[src/rtl/spi_peripheral_if.sv]
// rtl/spi_peripheral_if.sv - pin and parallel-side signal bundle for spi_peripheral
interface spi_peripheral_if #(
    parameter int WIDTH = 8
);
    logic             sclk;
    logic             cs_n;
    logic             mosi;
    logic             miso;
    logic [WIDTH-1:0] tx_data;
    logic             tx_valid;
    logic             tx_ready;
    logic [WIDTH-1:0] rx_data;
    logic             rx_valid;
    logic             busy;

    modport slave (
        input  sclk, cs_n, mosi, tx_data, tx_valid,
        output miso, tx_ready, rx_data, rx_valid, busy
    );

    modport master (
        output sclk, cs_n, mosi, tx_data, tx_valid,
        input  miso, tx_ready, rx_data, rx_valid, busy
    );
endinterface

[src/rtl/spi_peripheral.sv]
// rtl/spi_peripheral.sv - oversampled SPI mode-0 responder; SPI_PERIPH_ECHO_EN makes underruns echo the last rx word
module spi_peripheral #(
    parameter int WIDTH       = 8,
    parameter int SYNC_STAGES = 2
) (
    input  logic              clock,
    input  logic              reset_n,
    spi_peripheral_if.slave   bus
);
    localparam int             CW       = (WIDTH > 2) ? $clog2(WIDTH) : 1;
    localparam logic [CW-1:0]  LAST_BIT = CW'(WIDTH - 1);

    typedef enum logic {S_IDLE, S_ACTIVE} state_t;

    state_t r_state;
    state_t w_state_next;

    logic [SYNC_STAGES-1:0] r_sclk_sync;
    logic [SYNC_STAGES-1:0] r_cs_sync;
    logic [SYNC_STAGES-1:0] r_mosi_sync;
    logic                   r_sclk_last;
    logic                   r_cs_last;

    logic [WIDTH-1:0] r_buf;
    logic             r_buf_full;
    logic [WIDTH-1:0] r_tx_shift;
    logic [WIDTH-2:0] r_rx_shift;
    logic [WIDTH-1:0] r_rx_data;
    logic             r_rx_valid;
    logic             r_miso;
    logic [CW-1:0]    r_bit_cnt;

    logic             w_sclk;
    logic             w_cs_n;
    logic             w_mosi;
    logic             w_sclk_rise;
    logic             w_sclk_fall;
    logic             w_cs_fall;
    logic             w_cs_rise;
    logic             w_active;
    logic             w_rise;
    logic             w_fall;
    logic             w_load;
    logic             w_shift;
    logic             w_capture;
    logic             w_abort;
    logic [WIDTH-1:0] w_fill;
    logic [WIDTH-1:0] w_load_word;
    logic [WIDTH-1:0] w_rx_next;

    always_ff @(posedge clock or negedge reset_n) begin
        if (!reset_n) begin
            r_sclk_sync <= '0;
            r_cs_sync   <= '1;
            r_mosi_sync <= '0;
            r_sclk_last <= 1'b0;
            r_cs_last   <= 1'b1;
        end else begin
            r_sclk_sync <= {r_sclk_sync[SYNC_STAGES-2:0], bus.sclk};
            r_cs_sync   <= {r_cs_sync[SYNC_STAGES-2:0], bus.cs_n};
            r_mosi_sync <= {r_mosi_sync[SYNC_STAGES-2:0], bus.mosi};
            r_sclk_last <= w_sclk;
            r_cs_last   <= w_cs_n;
        end
    end

    assign w_sclk      = r_sclk_sync[SYNC_STAGES-1];
    assign w_cs_n      = r_cs_sync[SYNC_STAGES-1];
    assign w_mosi      = r_mosi_sync[SYNC_STAGES-1];
    assign w_sclk_rise = w_sclk & ~r_sclk_last;
    assign w_sclk_fall = ~w_sclk & r_sclk_last;
    assign w_cs_fall   = ~w_cs_n & r_cs_last;
    assign w_cs_rise   = w_cs_n & ~r_cs_last;

    always_ff @(posedge clock or negedge reset_n) begin
        if (!reset_n) begin
            r_state <= S_IDLE;
        end else begin
            r_state <= w_state_next;
        end
    end

    always_comb begin
        w_state_next = r_state;
        case (r_state)
            S_IDLE:   if (w_cs_fall) w_state_next = S_ACTIVE;
            S_ACTIVE: if (w_cs_rise) w_state_next = S_IDLE;
            default:  w_state_next = S_IDLE;
        endcase
    end

`ifdef SPI_PERIPH_ECHO_EN
    assign w_fill = r_rx_data;
`else
    assign w_fill = '0;
`endif

    // A deselect wins over any sclk edge seen in the same cycle.
    assign w_active    = (r_state == S_ACTIVE);
    assign w_abort     = w_active && w_cs_rise;
    assign w_rise      = w_active && w_sclk_rise && !w_cs_rise;
    assign w_fall      = w_active && w_sclk_fall && !w_cs_rise;
    assign w_load      = ((r_state == S_IDLE) && w_cs_fall) || (w_fall && (r_bit_cnt == '0));
    assign w_shift     = w_fall && (r_bit_cnt != '0);
    assign w_capture   = bus.tx_valid && !r_buf_full;
    assign w_load_word = r_buf_full ? r_buf : w_fill;
    assign w_rx_next   = {r_rx_shift, w_mosi};

    always_ff @(posedge clock or negedge reset_n) begin
        if (!reset_n) begin
            r_buf      <= '0;
            r_buf_full <= 1'b0;
            r_tx_shift <= '0;
            r_rx_shift <= '0;
            r_rx_data  <= '0;
            r_rx_valid <= 1'b0;
            r_miso     <= 1'b0;
            r_bit_cnt  <= '0;
        end else begin
            r_rx_valid <= 1'b0;

            // Load sees the old buffer; capture is only possible while it was empty.
            if (w_capture) begin
                r_buf      <= bus.tx_data;
                r_buf_full <= 1'b1;
            end else if (w_load) begin
                r_buf_full <= 1'b0;
            end

            if (w_abort) begin
                r_tx_shift <= '0;
                r_miso     <= 1'b0;
            end else if (w_load) begin
                r_tx_shift <= w_load_word;
                r_miso     <= w_load_word[WIDTH-1];
            end else if (w_shift) begin
                r_tx_shift <= r_tx_shift << 1;
                r_miso     <= r_tx_shift[WIDTH-2];
            end

            if (w_abort) begin
                r_bit_cnt  <= '0;
                r_rx_shift <= '0;
            end else if (w_rise) begin
                r_rx_shift <= w_rx_next[WIDTH-2:0];
                if (r_bit_cnt == LAST_BIT) begin
                    r_bit_cnt  <= '0;
                    r_rx_data  <= w_rx_next;
                    r_rx_valid <= 1'b1;
                end else begin
                    r_bit_cnt <= r_bit_cnt + CW'(1);
                end
            end
        end
    end

    assign bus.miso     = r_miso;
    assign bus.tx_ready = ~r_buf_full;
    assign bus.rx_data  = r_rx_data;
    assign bus.rx_valid = r_rx_valid;
    assign bus.busy     = ~w_cs_n;
endmodule

[src/flat_wrapper.sv]
// flat-port wrapper written by rule: the top's interface ports become plain ports
module spi_peripheral_flat 
#(
    parameter int WIDTH       = 8,
    parameter int SYNC_STAGES = 2
)
  (clock, reset_n, bus_sclk, bus_cs_n, bus_mosi, bus_tx_data, bus_tx_valid, bus_miso, bus_tx_ready, bus_rx_data, bus_rx_valid, bus_busy);
  spi_peripheral_if #(.WIDTH(WIDTH)) bus_i ();
  input  logic clock;
  input  logic reset_n;
  input wire logic [$bits(bus_i.sclk)-1:0] bus_sclk;
  input wire logic [$bits(bus_i.cs_n)-1:0] bus_cs_n;
  input wire logic [$bits(bus_i.mosi)-1:0] bus_mosi;
  input wire logic [$bits(bus_i.tx_data)-1:0] bus_tx_data;
  input wire logic [$bits(bus_i.tx_valid)-1:0] bus_tx_valid;
  output wire logic [$bits(bus_i.miso)-1:0] bus_miso;
  output wire logic [$bits(bus_i.tx_ready)-1:0] bus_tx_ready;
  output wire logic [$bits(bus_i.rx_data)-1:0] bus_rx_data;
  output wire logic [$bits(bus_i.rx_valid)-1:0] bus_rx_valid;
  output wire logic [$bits(bus_i.busy)-1:0] bus_busy;
  assign bus_i.sclk = bus_sclk;
  assign bus_i.cs_n = bus_cs_n;
  assign bus_i.mosi = bus_mosi;
  assign bus_i.tx_data = bus_tx_data;
  assign bus_i.tx_valid = bus_tx_valid;
  assign bus_miso = bus_i.miso;
  assign bus_tx_ready = bus_i.tx_ready;
  assign bus_rx_data = bus_i.rx_data;
  assign bus_rx_valid = bus_i.rx_valid;
  assign bus_busy = bus_i.busy;
  spi_peripheral #(.WIDTH(WIDTH), .SYNC_STAGES(SYNC_STAGES)) u_core (.clock(clock), .reset_n(reset_n), .bus(bus_i));
endmodule
[config.mk]
export PLATFORM = ihp-sg13g2
export DESIGN_NAME = spi_peripheral_flat
export DESIGN_NICKNAME = d
export VERILOG_FILES = /design/src/rtl/spi_peripheral_if.sv /design/src/rtl/spi_peripheral.sv /design/src/flat_wrapper.sv
export SDC_FILE = /design/constraint.sdc
export NUM_CORES = 1
export LEC_CHECK = 0
export BUFFER_PORTS_ARGS = -buffer_cell sg13g2_buf_2
export CAP_MARGIN = 5
export CORE_MARGIN = 20
export CORE_UTILIZATION = 45
export DETAILED_ROUTE_END_ITERATION = 12
export PLACE_DENSITY = 0.7
export SYNTH_ARGS = -nofsm -noshare
export SYNTH_HDL_FRONTEND = slang
export SYNTH_SLANG_ARGS = --single-unit
[constraint.sdc]
create_clock -name clock -period 1.3 [get_ports clock]
set_clock_uncertainty 0.1 [all_clocks]
set_input_delay 0.13 -clock clock [delete_from_list [all_inputs] [get_ports clock]]
set_output_delay 0.13 -clock clock [all_outputs]
set_load 0.02 [all_outputs]
### After elaboration in Yosys (flattened, before gate mapping)

Cells that the tools add are included.

| storage, ports and cells | value |
|---|---|
| register bits after elaboration | 45 |
| bits of input ports | 14 |
| output and inout port bits | 12 |
| logic and storage cells | 65 |

| operators by class | value |
|---|---|
| add/sub/neg operators | 1 |
| equality and inequality tests | 1 |
| muxes and demuxes | 20 |
| bitwise gates (word level) | 11 |
| reductions and logical operators | 18 |

Operators with widths:

| operator | number |
|---|---|
| two-way mux 7 bit | 5 |
| two-way mux 1 bit | 10 |
| logical AND 1 bit | 9 |
| two-way mux 3 bit | 3 |
| two-way mux 8 bit | 1 |
| NOT 1 bit | 7 |
| nonzero test 3 bit | 2 |
| bitwise AND 1 bit | 4 |
| nonzero test 2 bit | 2 |
| adder 3 x 1 -> 3 bit, second input constant | 1 |
| == test 3 bit, second input constant | 1 |
| zero test 3 bit | 1 |
| AND reduction 3 bit | 1 |
| zero test 1 bit | 2 |
| case mux 1 bit (2 select lines) | 1 |
| logical OR 1 bit | 1 |

### Longest topological paths before layout

Gate-level depths: netlist (run 1).

| depth | value |
|---|---|
| depth in word-level cells | 8 |
| mapped depth | 6 |
| mapped depth without buffers | 4 |

### Least setup slack after synthesis (run 1)

OpenSTA, ideal clock, no wires.

| timing path | value |
|---|---|
| kind | reg2reg |
| start point | register u_core.r_cs_sync[1] |
| end point | register u_core.r_rx_data[0] (netlist: u_core.bus.rx_data[0]) |
| setup time | 0.122 ns |
| arrival time | 0.942 ns |
| required time | 1.078 ns |
| slack | 0.136 ns |
| cell stages (with the launch flop) | 6 |
| buffers on the path | 1 |
| clock period less this slack | 1.164 ns |
| cells stage by stage | dfrbpq_1 nand2b_2 nand4_1 nor3_2 buf_8 mux2_1 |

| between the ends | value |
|---|---|
| longest elaborated chain between the ends | 4 |
| elaborated cells between the ends (all ways) | 6 |
| those cells by class | bitwise: 2; reduce/logical: 4 |

RTL lines:

| what | RTL line | source |
|---|---|---|
| from (decl) | spi_peripheral.sv:19 | `logic [SYNC_STAGES-1:0] r_cs_sync;` |
| from (signal assigned) | spi_peripheral.sv:60 | `r_cs_sync <= {r_cs_sync[SYNC_STAGES-2:0], bus.cs_n};` |
| bitwise AND 1 bit (*) | spi_peripheral.sv:73 | `assign w_cs_rise = w_cs_n & ~r_cs_last;` |
| zero test 1 bit / logical AND 1 bit (equally long branches) | spi_peripheral.sv:101, spi_peripheral.sv:100 |  |
| logical AND 1 bit / NOT 1 bit (equally long branches) | n/a |  |
| AND reduction 3 bit (no line) (*) | n/a |  |
| to (signal assigned) | spi_peripheral.sv:148 | `r_rx_data <= w_rx_next;` |
| to (decl) | spi_peripheral.sv:28 | `logic [WIDTH-1:0] r_rx_data;` |

Every way passes the cells marked *; elsewhere a longest branch is shown, timed or not.
A chain may end at the register's enable or synchronous reset.

### Worst setup path after layout (run 1)

| timing path | value |
|---|---|
| start point | register u_core.r_cs_sync[1] |
| end point | register u_core.r_rx_data[1] (netlist: u_core.bus.rx_data[1]) |

Same word-level chain as after synthesis.

==> metrics, run 1 <==
outcome complete, no violations; global-route usage over all layers 4.66%; number of search-and-repair iterations in the first detailed-routing pass 4; length in cells of the worst reg-to-reg path 5; detailed-routed wire length on Metal4 67 µm; Setup Crit Path Kind register to register; path type of the worst min-delay path input pin to register; # Taps 0; routed vias 1253; worst-path maximum fanout 8; post-synthesis instance total 157; Final HPWL DP 3830 µm; largest net degree at the start of global routing 9; remaining number of nets flagged by the antenna check after routing 0; Yosys reg bits 45; reported leakage power 226 nW; Distinct cells, synth 22; maximum operating frequency 846 MHz; sum of overflow across all layers after global routing 0; area share of the largest cell type after synthesis a little under two thirds; Clk Tree Root Cell buf_4; Area growth syn-to-layout 17.8%; I/O Pins 26; cell area power density 880 mW/mm²; Port Buffers 25; post-detailed-route via-to-cell ratio approximately 5.8; synthesized netlist net count 171; total Metal3 wirelength after detailed routing 2140 µm; most used cells in the layout excluding fill and tap cells dfrbpq_1, buf_2, mux2_1; warning count from the yosys run 1; max-fanout violation count 0; drt wl/cell between 20 and 25 µm; Arr. time, crit path approximately 1.2 ns; CTS tree built; leading area contributor after synthesis dfrbpq_1; share of post-route cells with drive strength above 1 20.4%; number of hold violations in the final report 0; worst-margin pin slew 0.343 ns; critical path required time 1.31 ns; initial detailed-routing violation count between 50 and 60; wire length of the first global-routing pass a little over 8000 µm; Synth Cell Area between 0.003 and 0.004 mm²; Setup Total Neg Slack 0 ns; CTS HTree Levels 3; biggest area contributors in the synthesized netlist dfrbpq_1, mux2_1, o21ai_1; Die Span Y ~130 µm; worst supply voltage drop on vdd 4300 µV; total setup violations reported at the end of the flow 0; initial antenna violation count 0; Metal2 wire length 2890 µm; number of nets at the end of the flow about 230; syn_area_per_cell approximately 22 µm²; vias in the first global route 1329; commonest non-fill, non-tap cell in the layout dfrbpq_1; number of max-cap violations 0; remaining routing DRC violations 0; Sink Count 45; Slew Limit Fails 0; Die Wd roughly 130 µm; worst hold slack 0.0181 ns; final critical path time including I/O delays and setup roughly 1.2 ns; clock-pin slew on the worst setup and hold paths around 0.04 ns; proportion of synthesized chip area in sequential cells a little under two thirds; aggregate routed wire length 5100 µm; number of antenna repair diodes 0; Initial Util 47.6%; core area 0.00726 mm²; worst relative slew slack 86.3%; unrepaired setup endpoints after global routing false; period utilisation layout 90.9%; fill cell count 374; nature of the critical path endpoint register; Clock Path Buffers 2; area taken by multi-input logic gates 0.00109 mm²; critical path launch point type register; Hold Crit Depth 3; Reg area 0.00220 mm²; area enclosed by the die boundary 0.0163 mm²; weighted congestion at the end of routability-driven global placement 0.500; clock buffers created by TritonCTS 9; clock insertion delay at the later pin of the skew report about 0.22 ns; standard-cell row count 22
[routing by layer]
metal | share of wire, % | GRT usage [%] | up-vias
Metal1 | - | - | 688
Metal2 | 57 | 12.4 | 548
Metal3 | 42 | 6.93 | 17
Metal4 | 1.3 | 0 | 0
Metal5 | 0 | 0 | -
[timing repair]
item	in CTS	in global routing
hold buffers	11	0
setup buffers	0	1
gates resized for setup	1	0
pin swaps	0	1
endpoints found under the setup margin	2	3
hold endpoints to repair	11	0
[cell usage after synthesis]
cell type and count:
dfrbpq_1 45, mux2_1 27, inv_1 17, o21ai_1 15, nand3_1 13, nand2_1 9, and2_1 7, buf_1 3
a22oi_1 2, and3_1 2, buf_8 2, nand2b_2 2, nand4_1 2, nor2b_1 2, xnor2_1 2, a21oi_1 1
buf_2 1, nand2b_1 1, nor2_1 1, nor2b_2 1, nor3_2 1, or3_1 1
[flip-flops by register name, indices dropped and copies added, names as in the netlist, 2 cells and up]
signal,count
u_core.r_rx_shift,7
u_core.bus.rx_data,8
u_core.r_cs_sync,2
u_core.r_buf,8
u_core.r_bit_cnt,3
u_core.r_tx_shift,7
u_core.r_sclk_sync,2
u_core.r_mosi_sync,2
[metrics by stage]
step / power, mW / setup slack [ns] / utilization (%) / cell area (µm²) / std cells
after floorplan: 2.86 / 0.136 / - / 3460 / 157
after detailed placement: 3.02 / 0.00821 / 51.5 / 3740 / 192
after global placement: 2.99 / 0.0849 / 51.5 / 3740 / 192
after global routing: 3.74 / 0.0372 / 56.1 / 4080 / 216
after CTS: 3.59 / 0.0597 / 56.0 / 4070 / 215
final: 3.58 / 0.118 / 56.1 / 4080 / 216
[final timing paths]
check | startpoint | end | slack (ns)
worst max-delay path | u_core.r_cs_sync[1] | u_core.bus.rx_data[1] | 0.12
worst min-delay path | bus_tx_valid | u_core.r_buf_full | 0.02
worst max register to register | u_core.r_cs_sync[1] | u_core.bus.rx_data[1] | 0.12
worst min register to register | u_core.r_sclk_sync[0] | u_core.r_sclk_sync[1] | 0.10
max in group asynchronous | reset_n | u_core.bus.rx_data[6] | 0.69
min in group asynchronous | reset_n | u_core.r_bit_cnt[0] | 0.04
[worst max-delay path, cell delays in order (launching register included)]
cell	delay [ns]
dfrbpq_1	0.22
nand2b_2	0.12
nand4_1	0.15
nor3_2	0.12
buf_2	0.17
mux2_1	0.18
[area by class of cell]
type	instances	share of cell area (%)
clock buffers	9	3.21
clock inverters	3	0.401
inverters	17	2.27
multi-input cells	89	26.6
flip-flops and latches	45	54.1
repair buffers	53	13.4
[power breakdown]
| part | total [mW] | switching, mW | internal (mW) |
|---|---|---|---|
| clock network | 0.548 | 0.286 | 0.261 |
| registers | 2.39 | 0.122 | 2.27 |
| logic | 0.643 | 0.276 | 0.368 |
[cells by family (layout without fill, tap and decap cells)]
group | Yosys count | in the layout | synth area share, %
AOI/OAI and AO/OA | 18 | 18 | 4.82
xor gates and xnor gates | 2 | 2 | 0.839
buffers and inverters | 23 | 82 | 4.93
DFF | 45 | 45 | 63.7
muxes | 27 | 27 | 14.2
and+or+nand+nor | 42 | 42 | 11.5
No activity file was read; power rests on OpenSTA's default activity.
==> inputs of run 2 (changes only) <==
--- a/config.mk
+++ b/config.mk
@@ -5,12 +5,12 @@
 export SDC_FILE = /design/constraint.sdc
 export NUM_CORES = 1
 export LEC_CHECK = 0
-export BUFFER_PORTS_ARGS = -buffer_cell sg13g2_buf_2
 export CAP_MARGIN = 5
 export CORE_MARGIN = 20
 export CORE_UTILIZATION = 45
 export DETAILED_ROUTE_END_ITERATION = 12
-export PLACE_DENSITY = 0.7
+export DONT_BUFFER_PORTS = 1
+export PLACE_DENSITY = 0.66
 export SYNTH_ARGS = -nofsm -noshare
 export SYNTH_HDL_FRONTEND = slang
 export SYNTH_SLANG_ARGS = --single-unit
==> metrics, run 2 (synthesis results as in run 1) <==
clock buffers created by TritonCTS 9; worst relative slew slack 87.9%; path length in cells of the critical path 5; Critical Path Slowest Stage Cell dfrbpq_1; Metal2 wire length 2480 µm; initial detailed-routing violation count 50; fraction of Metal2 tracks used by global routing 10.4%; global-route usage over all layers 4.24%; maximum operating frequency 836 MHz; GRT busiest layer Metal2; share of post-route cells with drive strength above 1 7.98%; Die Span Y roughly 130 µm; buffers inserted during post-CTS setup optimization 0; core area slightly above 0.007 mm²; worst-margin pin slew slightly above 0.3 ns; drt wl/cell 24.5 µm; worst-path cell chain nor2b_2 -> nand4_1 -> nor3_2 -> buf_4 -> mux2_1; Arr. time, crit path 1.20 ns; Area growth syn-to-layout 12.0%; number of max-cap violations 0; Hold Crit Depth 0; period utilisation layout 92.0%; routed vias 1129; number of search-and-repair iterations in the first detailed-routing pass 4; commonest non-fill, non-tap cell in the layout dfrbpq_1; largest net degree at the start of global routing 46; most used cells in the layout excluding fill and tap cells dfrbpq_1, mux2_1, inv_1; # Taps 0; critical path required time 1.30 ns; detailed-routed wire length on Metal4 9 µm; aggregate routed wire length 4600 µm; Slew Limit Fails 0; violated checks max-fanout violations; Port Buffers 0; post-detailed-route via-to-cell ratio 6.01; initial antenna violation count 0; remaining routing DRC violations 0; sum of overflow across all layers after global routing 0; reported leakage power 239 nW; number of nets at the end of the flow 201; Metal3 track demand over resource in global routing 6.97%; Final HPWL DP 3210 µm; worst supply voltage drop on vdd between 5000 and 6000 µV; path type of the worst min-delay path register to register; cell area power density approximately 910 mW/mm²; CTS HTree Levels 3; outcome finished with violations; nature of the critical path endpoint register; standard-cell row count 22; fin util between 50% and 60%; Metal4 track utilization from global routing 0%; number of hold violations in the final report 0; remaining number of nets flagged by the antenna check after routing 0; Die Wd 128 µm; crit-path leading delay family simple AND/OR/NAND/NOR gates; CTS tree built; I/O Pins 26; clock insertion delay at the later pin of the skew report 0.22 ns; area enclosed by the die boundary between 0.015 and 0.02 mm²; clock-pin slew on the worst setup and hold paths 0.04 ns; vias in the first global route 1213; largest incremental delay on the critical path about 0.19 ns; Setup Total Neg Slack 0 ns; worst-path maximum fanout 8; Initial Util 47.6%; Clk Tree Root Cell buf_4; length in cells of the worst reg-to-reg path 5; total setup violations reported at the end of the flow 0; max-fanout violation count 1; weighted congestion at the end of routability-driven global placement 0.504; number of antenna repair diodes 0; count of buffer and inverter cells on the critical path 1; total Metal3 wirelength after detailed routing 2110 µm; Setup Crit Path Kind register to register; critical path launch point type register; unrepaired setup endpoints after global routing false; wire length of the first global-routing pass 7440 µm; Sink Count between 40 and 50; final critical path time including I/O delays and setup approximately 1.2 ns; Clock Path Buffers 2
==> run 2: cell types whose count changed in the layout (fill, tap and decap cells not counted), sizes merged <==
cell,change
buf,-30
dlygate4sd3,+2
==> run 2: path summary, 6_finish.rpt <==
| check | slack (ns) | end | startpoint |
|---|---|---|---|
| worst min register to register | 0.1 | u_core.r_mosi_sync[1] | u_core.r_mosi_sync[0] |
| max in group asynchronous | 0.60 | u_core.bus.rx_data[7] | reset_n |
| min in group asynchronous | 0.46 | u_core.r_sclk_sync[0] | reset_n |
| worst max-delay path | 0.10 | u_core.bus.rx_data[1] | u_core.r_sclk_sync[1] |
| worst max register to register | 0.10 | u_core.bus.rx_data[1] | u_core.r_sclk_sync[1] |
| worst min-delay path | 0.1 | u_core.r_mosi_sync[1] | u_core.r_mosi_sync[0] |
==> run 2: metrics by stage <==
step	cells	total power, mW	hold WS [ns]	area [µm²]	setup slack (ns)
2_1_floorplan	157	2.86	0.0622	3460	0.136
3_3_place_gp	162	2.94	0.0624	3460	0.124
3_5_place_dp	162	2.96	0.0625	3460	0.101
4_1_cts	186	3.53	-0.0915	3810	0.0834
5_1_grt	188	3.70	0.101	3870	0.0158
6_report	188	3.52	0.0967	3870	0.104
==> run 2: area by class of cell <==
cell class | count | area, µm²
clock buffer | 9 | 131
timing repair buffer | 25 | 345
multi-input combinational | 89 | 1090
clock inverter | 3 | 16.3
inverter | 17 | 92.5
fill | 376 | 3390
sequential | 45 | 2200
==> run 2: timing repair <==
action / in CTS / in global routing
endpoints found under the setup margin: 0 / 1
resized for setup: 0 / 1
hold endpoints to repair: 57 / 45
hold buffers: 12 / 2
==> run 2: where the power goes <==
group / switching, mW / internal (mW) / total, mW
Combinational: 0.237 / 0.345 / 0.582
Sequential: 0.126 / 2.27 / 2.40
Clock: 0.283 / 0.261 / 0.544
Total: 0.646 / 2.88 / 3.52
==> run 2: per-layer routing <==
layer / part of all wire (%) / vias to the layer above
Metal5: 0 / -
Metal4: 0.20 / 0
Metal3: 46 / 4
Metal2: 54 / 497
Metal1: - / 628
==> inputs of run 3 (changes only) <==
--- a/config.mk
+++ b/config.mk
@@ -7,10 +7,11 @@
 export LEC_CHECK = 0
 export CAP_MARGIN = 5
 export CORE_MARGIN = 20
-export CORE_UTILIZATION = 45
+export CORE_UTILIZATION = 40
 export DETAILED_ROUTE_END_ITERATION = 12
 export DONT_BUFFER_PORTS = 1
-export PLACE_DENSITY = 0.66
+export GPL_TIMING_DRIVEN = 0
+export PLACE_DENSITY = 0.6
 export SYNTH_ARGS = -nofsm -noshare
 export SYNTH_HDL_FRONTEND = slang
 export SYNTH_SLANG_ARGS = --single-unit
==> metrics, run 3 (synthesis results as in run 1) <==
wire length of the first global-routing pass 7890 µm; maximum operating frequency 821 MHz; worst-path maximum fanout 8; area enclosed by the die boundary 0.0177 mm²; post-detailed-route via-to-cell ratio 6.24; weighted congestion at the end of routability-driven global placement 0.506; Slew Limit Fails 0; remaining routing DRC violations 0; Clock Path Buffers 2; remaining number of nets flagged by the antenna check after routing 0; Clk Tree Root Cell buf_4; I/O Pins 26; sum of overflow across all layers after global routing 0; CTS tree built; number of search-and-repair iterations in the first detailed-routing pass 4; clock buffers created by TritonCTS 9; Final HPWL DP 3400 µm; total Metal3 wirelength after detailed routing 2300 µm; core area 0.00805 mm²; initial antenna violation count 0; part of the total power dissipated in sequential elements 66.9%; drt wl/cell 25.2 µm; max-fanout violation count 1; aggregate routed wire length slightly below 5000 µm; critical path required time ~1.3 ns; worst-margin pin slew 0.442 ns; cell area power density 897 mW/mm²; detailed-routed wire length on Metal4 51 µm; commonest non-fill, non-tap cell in the layout dfrbpq_1; standard-cell row count 23; Sink Count 45; most used cells in the layout excluding fill and tap cells dfrbpq_1, mux2_1, inv_1; Port Buffers 0; clock insertion delay at the later pin of the skew report 0.22 ns; critical path launch point type register; routed vias 1199; crit-path leading delay family simple AND/OR/NAND/NOR gates; switching part of the total between 10% and 20%; Initial Util 43.0%; Die Wd 133 µm; Metal2 wire length 2490 µm; final critical path time including I/O delays and setup 1.22 ns; initial detailed-routing violation count 56; period utilisation layout 93.7%; clock-pin slew on the worst setup and hold paths ~0.04 ns; Int Pwr 2.91 mW; part of the total power dissipated in the clock network between 10% and 20%; number of antenna repair diodes 0; Combinational Power Share about 18%; reported leakage power 282 nW; Die Span Y 133 µm; count of buffer and inverter cells on the critical path 2; number of max-cap violations 0; path type of the worst min-delay path input pin to asynchronous set/reset pin; violated checks max-fanout violations; Arr. time, crit path around 1.2 ns; number of nets at the end of the flow 205; global-route usage over all layers under 10%; outcome finished with violations; number of hold violations in the final report 0; CTS HTree Levels 3; unrepaired setup endpoints after global routing false; nature of the critical path endpoint register; share of post-route cells with drive strength above 1 12.0%; # Taps 0; vias in the first global route 1286; total setup violations reported at the end of the flow 0; Tot Pwr 3.57 mW; Area growth syn-to-layout 14.9%; Setup Crit Path Kind register to register; largest incremental delay on the critical path 0.24 ns; Setup Total Neg Slack 0 ns; Critical Path Slowest Stage Cell dfrbpq_2; worst relative slew slack 82.4%; worst supply voltage drop on vdd 23500 µV; power spent charging and discharging nets 0.662 mW; largest net degree at the start of global routing 46; worst-path cell chain nand2b_2 -> nand4_1 -> nor3_2 -> buf_8 -> buf_16 -> mux2_1
==> run 3: changes by cell type in the layout (fill, tap and decap cells not counted) <==
cell | before | now
dlygate4sd3_1 | 13 | 12
dfrbpq_1 | 45 | 44
buf_1 | 10 | 9
nand2b_1 | 1 | 0
dfrbpq_2 | 0 | 1
buf_8 | 0 | 2
buf_2 | 0 | 3
nand2b_2 | 2 | 3
buf_16 | 1 | 2
==> run 3: worst paths after layout <==
| kind | start | end | slack, ns | cells past startpoint |
|---|---|---|---|---|
| max in group asynchronous | reset_n | u_core.r_rx_shift[5] | 1.04 | 1 |
| min | reset_n | u_core.r_mosi_sync[0] | 0.03 | 1 |
| max reg2reg | u_core.r_cs_sync[1] | u_core.bus.rx_data[7] | 0.08 | 6 |
| max | u_core.r_cs_sync[1] | u_core.bus.rx_data[7] | 0.08 | 6 |
| min in group clock | u_core.r_cs_sync[0] | u_core.r_cs_sync[1] | 0.10 | 0 |
| min reg2reg | u_core.r_cs_sync[0] | u_core.r_cs_sync[1] | 0.10 | 0 |
==> run 3: power groups by stage <==
stage	registers [mW]	logic (mW)	clock network, mW
after detailed placement	2.42	0.568	0
after global routing	2.42	0.709	0.611
final	2.39	0.630	0.552
after floorplan	2.38	0.481	0
after global placement	2.41	0.537	0
after CTS	2.39	0.599	0.572
==> run 3: area by class of cell <==
class                      instances  area, µm²
timing repair buffer              23        363
multi-input combinational         89       1090
inverter                          17       92.5
sequential                        45       2210
fill                             437       4080
buffer                             6       78.0
clock inverter                     3       16.3
clock buffer                       9        131
==> run 3: stage by stage <==
step	std cells	setup WS, ns	util (%)	instance area [µm²]	hold WS [ns]
5_1_grt	192	0.00946	49.4	3980	0.00414
4_1_cts	189	0.0301	48.1	3870	-0.0934
3_5_place_dp	164	-0.230	43.6	3510	0.0624
6_report	192	0.0817	49.4	3980	0.0250
2_1_floorplan	157	0.136	-	3460	0.0622
3_3_place_gp	157	0.0489	43.0	3460	0.0624
==> run 3: metal layers <==
metal,global-route usage (%),vias to the layer above,share of wire (%)
Metal3,6.59,18,48
Metal2,10.2,548,51
Metal1,-,633,-
Metal4,0,0,1.1
Metal5,0,-,0
==> run 3: repair_timing <==
item / CTS / global route
endpoints found under the setup margin: 16 / 11
setup buffers: 1 / 2
endpoints found under the hold margin: 57 / 45
pin swaps: 1 / 2
hold buffers: 12 / 1
resized for setup: 5 / 5
